==> src/rtl/bcd_digit_adder.sv <==
// ---------------------------------------------------------------------------
// bcd_digit_adder
//
// Single-digit BCD adder with registered outputs. Adds two BCD digits plus a
// decimal carry-in, applies decimal correction and registers one BCD sum
// digit and a decimal carry-out. Operands above 9 are flagged on err, and
// for them the sum and carry are forced to zero. Latency is one cycle.
// Cascade digits through cin/cout: each stage adds one cycle of delay.
//
// Ports:
//   clk  - clock, all state updates on the rising edge
//   rst  - synchronous reset, active-high; clears s/cout/err
//   a    - BCD operand digit (legal 0..9)
//   b    - BCD operand digit (legal 0..9)
//   cin  - decimal carry-in
//   s    - registered BCD sum digit (0..9)
//   cout - registered decimal carry-out (tens digit of a+b+cin)
//   err  - registered flag, set when a or b exceeds 9
// ---------------------------------------------------------------------------
module bcd_digit_adder (
  input  logic       clk,
  input  logic       rst,
  input  logic [3:0] a,
  input  logic [3:0] b,
  input  logic       cin,
  output logic [3:0] s,
  output logic       cout,
  output logic       err
);

  // True when a 4-bit value is a legal BCD digit.
  function automatic logic is_bcd(input logic [3:0] digit);
    is_bcd = (digit <= 4'd9);
  endfunction

  logic [4:0] bin_s;       // binary sum, at most 31, so 5 bits never overflow
  logic [4:0] corr_s;      // binary sum plus 6; its low nibble is bin - 10
  logic       invalid_s;
  logic [3:0] s_d;
  logic       cout_d;
  logic       err_d;
  logic [3:0] s_q;
  logic       cout_q;
  logic       err_q;

  // Binary add, validity check and decimal correction feeding the registers.
  always_comb begin
    bin_s     = {1'b0, a} + {1'b0, b} + {4'b0000, cin};
    corr_s    = bin_s + 5'd6;
    invalid_s = ~(is_bcd(a) & is_bcd(b));
    s_d       = 4'd0;
    cout_d    = 1'b0;
    err_d     = 1'b0;
    if (invalid_s) begin
      // No correction is attempted for non-BCD operands.
      s_d    = 4'd0;
      cout_d = 1'b0;
      err_d  = 1'b1;
    end else if (bin_s >= 5'd10) begin
      s_d    = corr_s[3:0];
      cout_d = 1'b1;
      err_d  = 1'b0;
    end else begin
      s_d    = bin_s[3:0];
      cout_d = 1'b0;
      err_d  = 1'b0;
    end
  end

  // Output registers; reset takes priority over capturing a new result.
  always_ff @(posedge clk) begin
    if (rst) begin
      s_q    <= 4'd0;
      cout_q <= 1'b0;
      err_q  <= 1'b0;
    end else begin
      s_q    <= s_d;
      cout_q <= cout_d;
      err_q  <= err_d;
    end
  end

  assign s    = s_q;
  assign cout = cout_q;
  assign err  = err_q;

endmodule

==> config.mk <==
export PLATFORM = ihp-sg13g2
export DESIGN_NAME = bcd_digit_adder
export DESIGN_NICKNAME = d
export VERILOG_FILES = /design/src/rtl/bcd_digit_adder.sv
export SDC_FILE = /design/constraint.sdc
export NUM_CORES = 1
export LEC_CHECK = 0
export ABC_AREA = 1
export BUFFER_PORTS_ARGS = -buffer_cell sg13g2_buf_2
export CORE_AREA = 17 17 80 83
export CTS_CLUSTER_SIZE = 8
export DETAILED_ROUTE_END_ITERATION = 16
export DIE_AREA = 0 0 97 100
export RECOVER_POWER = 100
export SLEW_MARGIN = 20
export SYNTH_ARGS = -nofsm -noshare
export SYNTH_HDL_FRONTEND = slang
export SYNTH_SLANG_ARGS = --single-unit
==> constraint.sdc <==
create_clock -name clk -period 1.2 [get_ports clk]
set_clock_uncertainty 0.15 [all_clocks]
set_input_delay 0.12 -clock clk [delete_from_list [all_inputs] [get_ports clk]]
set_output_delay 0.12 -clock clk [all_outputs]
set_load 0.005 [all_outputs]
==> results_dict.tcl, run 1 <==
set metrics [dict create \
    status "finished clean" \
    first_pass_iters 3 \
    rsz0062_at_grt "false" \
    dieArea_mm2 0.00970 \
    ir_worst_vdd_uv 882 \
    wirelength_mm 1.27 \
    grt_pass1_wl_mm 2.21 \
    cts_max_level 1 \
    die_h_um 100 \
    core_area_mm2 0.00377 \
    nFillCells 288 \
    crit_required_ps 1070 \
    avgViaCountPerCell 4.08 \
    p_seq_share_pct 56.0 \
    internal_power_w 0.000400 \
    hpwl_mm 1.14 \
    die_width_um 97 \
    cpMaxStageDelayCell "xor2_1" \
    cp_max_fo 2 \
    clk_path_buf_depth 2 \
    nWellTaps 0 \
    drv_fanout 0 \
    cp_num_buf_inv 1 \
    vias 379 \
    io_pins 17 \
    tightest_slew_ps 163 \
    grt_pass1_vias 423 \
    power.density_mw_per_mm2 481 \
    area_growth_pct 40.3 \
    hold_viol 0 \
    cts_root_buf "buf_2" \
    cts.sinks 6 \
    start_util_pct 20.3 \
    diodes 0 \
    p_switching_w 0.000116 \
    cts_tree "built" \
    ys_ff_latch 6 \
    synth_cell_types 18 \
    portBuffers 16 \
    grt_max_degree 6 \
    synthTopCellsByArea "dfrbpq_1 (38%), nand2_2 (13%), xor2_1 (7.6%)" \
    yosysMostFrequentCell "nand2_2" \
    end_kind "register" \
    pre_cts_ws_ps -14.0 \
    final_cell_area_mm2 0.00107 \
    antenna_found_initial 0 \
    yosysSeqAreaShare_pct 38.4 \
    crit_path_start_kind "primary input" \
    critical-path-top-delay-family "simple AND/OR/NAND/NOR gates" \
    multi_input_area_um2 425 \
    regArea_um2 294 \
    yosysWarnings 1 \
    wl_per_cell_um 13.6 \
    power.share.switching_pct 22.4 \
    setup_ws_ps 141 \
    critPathMaxStageDelay_ps 130 \
    wl_metal4_um 0 \
    hold_class "in2reg" \
    setup_viol 0 \
    clockPowerShare_pct 17.1 \
    fmax_mhz 944 \
    path_clk_slew_ps 30 \
    hold_start "cin" \
    drtIter0Drc 15 \
    hold_end "s[0]" \
    drive_gt1_share_pct 32.3 \
    holdPathStages 4 \
    placed_area_mm2 0.00103 \
    drv_slew 0 \
    num_rows 16 \
    synth_common_cells "nand2_2 (9), nand2_1 (7), dfrbpq_1 (6)" \
    path_class "in2reg" \
    grtUsageTotal_pct 2.16 \
    p_leak_nw 169 \
    max_cap_viol_count 0 \
    synth-main-ff-cell "dfrbpq_1" \
    metal3_wirelength_um 571 \
    cts_buffers 3 \
    slew_headroom_pct 93.5 \
    yosys.area.top_type_share_pct 38.4 \
    route.detailed.drc 0 \
    worstPathArrival_ps 930 \
    yosysTopAreaCell "dfrbpq_1" \
    fin_crit_sh_pct 88.3 \
    crit_path_cell_trace "buf_2, nor2_2, o21ai_1, nand2_2, nand2_2, xor2_1, nand2_2, nand2_2, nand2_2, nand2_2, nand2_2, a21oi_2" \
    cp_common_cell "nand2_2" \
    metal2Wirelength_um 697 \
    syn-cell-area_um2 766 \
    netlist_instances 56 \
    grt-ovfl-total 0 \
    syn_area_per_cell_um2 13.7 \
    period_minus_slack_ps 1060 \
    final_nets 106 \
    fin_tns_setup_ps 0 \
    ant_nets 0 \
    power_frac_comb_pct 26.9 \
    gp_congestion 0.493 \
]
[sequential cells by signal (all words and copies together), names as in the netlist]
register / cells
cout: 1
err: 1
s: 4
[metal layers]
metal   global-route usage [%]  up-vias  share of wire (%)
Metal5                       0        -                  0
Metal4                       0        0                  0
Metal3                    3.11        0                 45
Metal2                    5.97      133                 55
Metal1                       -      246                  -
[cell families after synthesis]
kind of cell              Yosys count  synth area share (%)
and+or+nand+nor                    31                  36.3
AOI/OAI and AO/OA                   7                  10.7
buffers and inverters               7                  6.16
DFF                                 6                  38.4
xor gates and xnor gates            4                  7.58
other                               1                 0.948
[cells in the final DEF (no fill, tap or decap), drive strengths merged]
cell	netlist	final
dfrbpq	6	6
inv	7	7
a22oi	1	1
tiehi	1	6
buf	0	31
a21oi	5	5
nor2	6	6
xor2	4	4
nand2	16	16
nand2b	4	4
o21ai	1	1
dlygate4sd3	0	1
nand3	2	2
nor3	1	1
or2	2	2
[power by group through the flow]
stage | Clock, W | Sequential, W | Combinational (W)
after floorplan | 0 | 0.000293 | 0.0000846
after global placement | 0 | 0.000292 | 0.000133
after detailed placement | 0 | 0.000292 | 0.000137
after CTS | 0.0000902 | 0.000289 | 0.000139
after global routing | 0.0000980 | 0.000289 | 0.000159
final | 0.0000884 | 0.000289 | 0.000139
[worst max-delay path by stage]
stage	cells after the start	slack, ps	startpoint	endpoint
after floorplan	11	100	b[0]	s[2]
after global placement	12	4	cin	s[2]
after detailed placement	12	-10	cin	s[2]
after CTS	12	130	cin	s[2]
after global routing	13	20	b[0]	s[2]
final	12	140	b[0]	s[2]
[final cells by class]
cell class / instances / area share (%)
Tie cell: 6 / 4.05
Timing Repair Buffer: 29 / 22.1
Sequential cell: 6 / 27.4
Multi-Input combinational cell: 42 / 39.5
Clock buffer: 3 / 2.53
Inverter: 7 / 4.39
[what timing repair did]
item,4_1_cts,5_1_grt
hold endpoints to repair,1,0
hold buffers,1,0
endpoints found under the setup margin,0,1
resized for setup,0,1
setup buffers,0,1
[through the flow]
stage	std cells	hold WS [ps]	utilization, %	total power, W
2_1_floorplan	61	25.9	-	0.000377
3_3_place_gp	88	94.9	27.2	0.000425
3_5_place_dp	88	94.9	27.2	0.000428
4_1_cts	92	98.2	28.4	0.000518
5_1_grt	93	108	28.5	0.000546
6_report	93	95.7	28.5	0.000516
(Power assumes the default switching activity.)
==> run 2, diff against run 1 <==
--- a/config.mk
+++ b/config.mk
@@ -7,10 +7,13 @@
 export LEC_CHECK = 0
 export ABC_AREA = 1
 export BUFFER_PORTS_ARGS = -buffer_cell sg13g2_buf_2
+export CELL_PAD_IN_SITES_DETAIL_PLACEMENT = 0
+export CELL_PAD_IN_SITES_GLOBAL_PLACEMENT = 1
 export CORE_AREA = 17 17 80 83
 export CTS_CLUSTER_SIZE = 8
 export DETAILED_ROUTE_END_ITERATION = 16
 export DIE_AREA = 0 0 97 100
+export PLACE_DENSITY_LB_ADDON = 0.1
 export RECOVER_POWER = 100
 export SLEW_MARGIN = 20
 export SYNTH_ARGS = -nofsm -noshare
==> run 2 against run 1 <==
Compared with the run above: die area unchanged; largest cell class unchanged; routed wire length shrank 2.0%; clock power grew 3.2%; utilization is 0.72 points lower.
==> results_dict.tcl, run 2 (synthesis gave the netlist of run 1 again) <==
set metrics [dict create \
    cts_root_buf "buf_2" \
    power.density_mw_per_mm2 488 \
    cp_common_cell "nand2_2" \
    portBuffers 16 \
    setup_viol 0 \
    core_area_mm2 0.00377 \
    cp_num_buf_inv 1 \
    hpwl_mm 1.12 \
    critPathMaxStageDelay_ps 130 \
    diodes 0 \
    hold_end "s[0]" \
    totalPowerFinal_w 0.000511 \
    antenna_found_initial 0 \
    p_switching_w 0.000114 \
    max_cap_viol_count 0 \
    p_leak_nw 172 \
    clockPowerShare_pct 17.9 \
    final_common_cell "buf_1" \
    drv_slew 0 \
    wl_per_cell_um 13.7 \
    metal3_wirelength_um 531 \
    fmax_mhz 927 \
    metal2Wirelength_um 711 \
    largest_reg_flops 4 \
    cts.sinks 6 \
    final_nets 104 \
    start_util_pct 20.3 \
    cts_max_level 1 \
    holdPathStages 3 \
    tightest_slew_ps 174 \
    period_minus_slack_ps 1080 \
    num_rows 16 \
    grtUsageTotal_pct 2.11 \
    end_kind "register" \
    drive_gt1_share_pct 29.7 \
    drtIter0Drc 10 \
    grt_pass1_wl_mm 2.07 \
    critical-path-top-delay-family "simple AND/OR/NAND/NOR gates" \
    final_cell_mix "buf_1 (17), buf_2 (12), nand2_1 (8), nand2_2 (8)" \
    hold_start "cin" \
    internal_power_w 0.000396 \
    fin_crit_sh_pct 89.9 \
    cp_max_fo 2 \
    p_seq_share_pct 56.6 \
    gp_congestion 0.477 \
    crit_path_start_kind "primary input" \
    die_h_um 100 \
    cts_buffers 3 \
    dieArea_mm2 0.00970 \
    grt_max_degree 6 \
    cpMaxStageDelayCell "o21ai_1" \
    ant_nets 0 \
    grt-ovfl-total 0 \
    area_growth_pct 36.7 \
    path_class "in2reg" \
    wl_metal4_um 0 \
    path_clk_slew_ps 40 \
    worstPathArrival_ps 950 \
    slew_headroom_pct 93.0 \
    ir_worst_vdd_uv 826 \
    hold_viol 0 \
    vias 375 \
    hold_class "in2reg" \
    crit_path_cell_trace "buf_2, nor2_2, o21ai_1, nand2_2, nand2_2, xor2_1, nand2_2, nand2_2, nand2_2, nand2_2, nand2_1, a21oi_2" \
    power.share.switching_pct 22.4 \
    cts_tree "built" \
    pre_cts_ws_ps -49.4 \
    drv_fanout 0 \
    rsz0062_at_grt "false" \
    power_frac_comb_pct 25.6 \
    wirelength_mm 1.24 \
    avgViaCountPerCell 4.12 \
    grt_pass1_vias 380 \
    clk_path_buf_depth 2 \
    route.detailed.drc 0 \
    die_width_um 97 \
    first_pass_iters 4 \
    nWellTaps 0 \
    status "finished clean" \
    io_pins 17 \
    crit_required_ps 1070 \
    setup_ws_ps 121 \
]
-- run 2: routing by layer --
layer	vias to the layer above	track usage, %	part of all wire, %
Metal1	241	-	-
Metal2	134	6.07	57
Metal3	0	2.85	43
Metal4	0	0	0
Metal5	-	0	0
-- run 2: per-stage QoR --
stage          hold slack [ps]  cell area, µm²  std cells  util, %  TNS [ps]
5_1_grt                   35.2            1050         91     27.7         0
6_report                  31.9            1050         91     27.7         0
3_5_place_dp              94.1            1010         86     26.8     -84.0
4_1_cts                   30.6            1060         90     28.0         0
2_1_floorplan             25.9             802         61        -         0
3_3_place_gp              94.8            1010         86     26.8     -71.6
-- run 2: how the worst max path moves through the flow --
stage,depth (start not counted),slack (ps),from,to
floorplan,11,100,b[0],s[2]
global placement,12,-40,cin,s[2]
detailed placement,12,-50,cin,s[2]
CTS,12,100,cin,s[2]
global route,13,10,a[0],s[2]
finish,12,120,b[0],s[2]
-- run 2: cell type report --
cell class                 instances  area, µm²
clock buffer                       3       27.2
sequential                         6        294
inverter                           7       47.2
multi-input combinational         42        414
timing repair buffer              27        221
fill                             271       2730
tie                                6       43.5
-- run 2: timing repair --
action,4_1_cts,5_1_grt
hold buffers,1,0
endpoints found under the setup margin,0,2
endpoints found under the hold margin,1,0
gates resized for setup,0,0
setup buffers,0,1
-- run 2: power groups by stage --
stage	Sequential (W)	Clock (W)	Combinational, W
2_1_floorplan	0.000293	0	0.0000846
3_3_place_gp	0.000292	0	0.000135
3_5_place_dp	0.000292	0	0.000135
4_1_cts	0.000289	0.0000934	0.000138
5_1_grt	0.000289	0.000104	0.000149
6_report	0.000289	0.0000912	0.000131
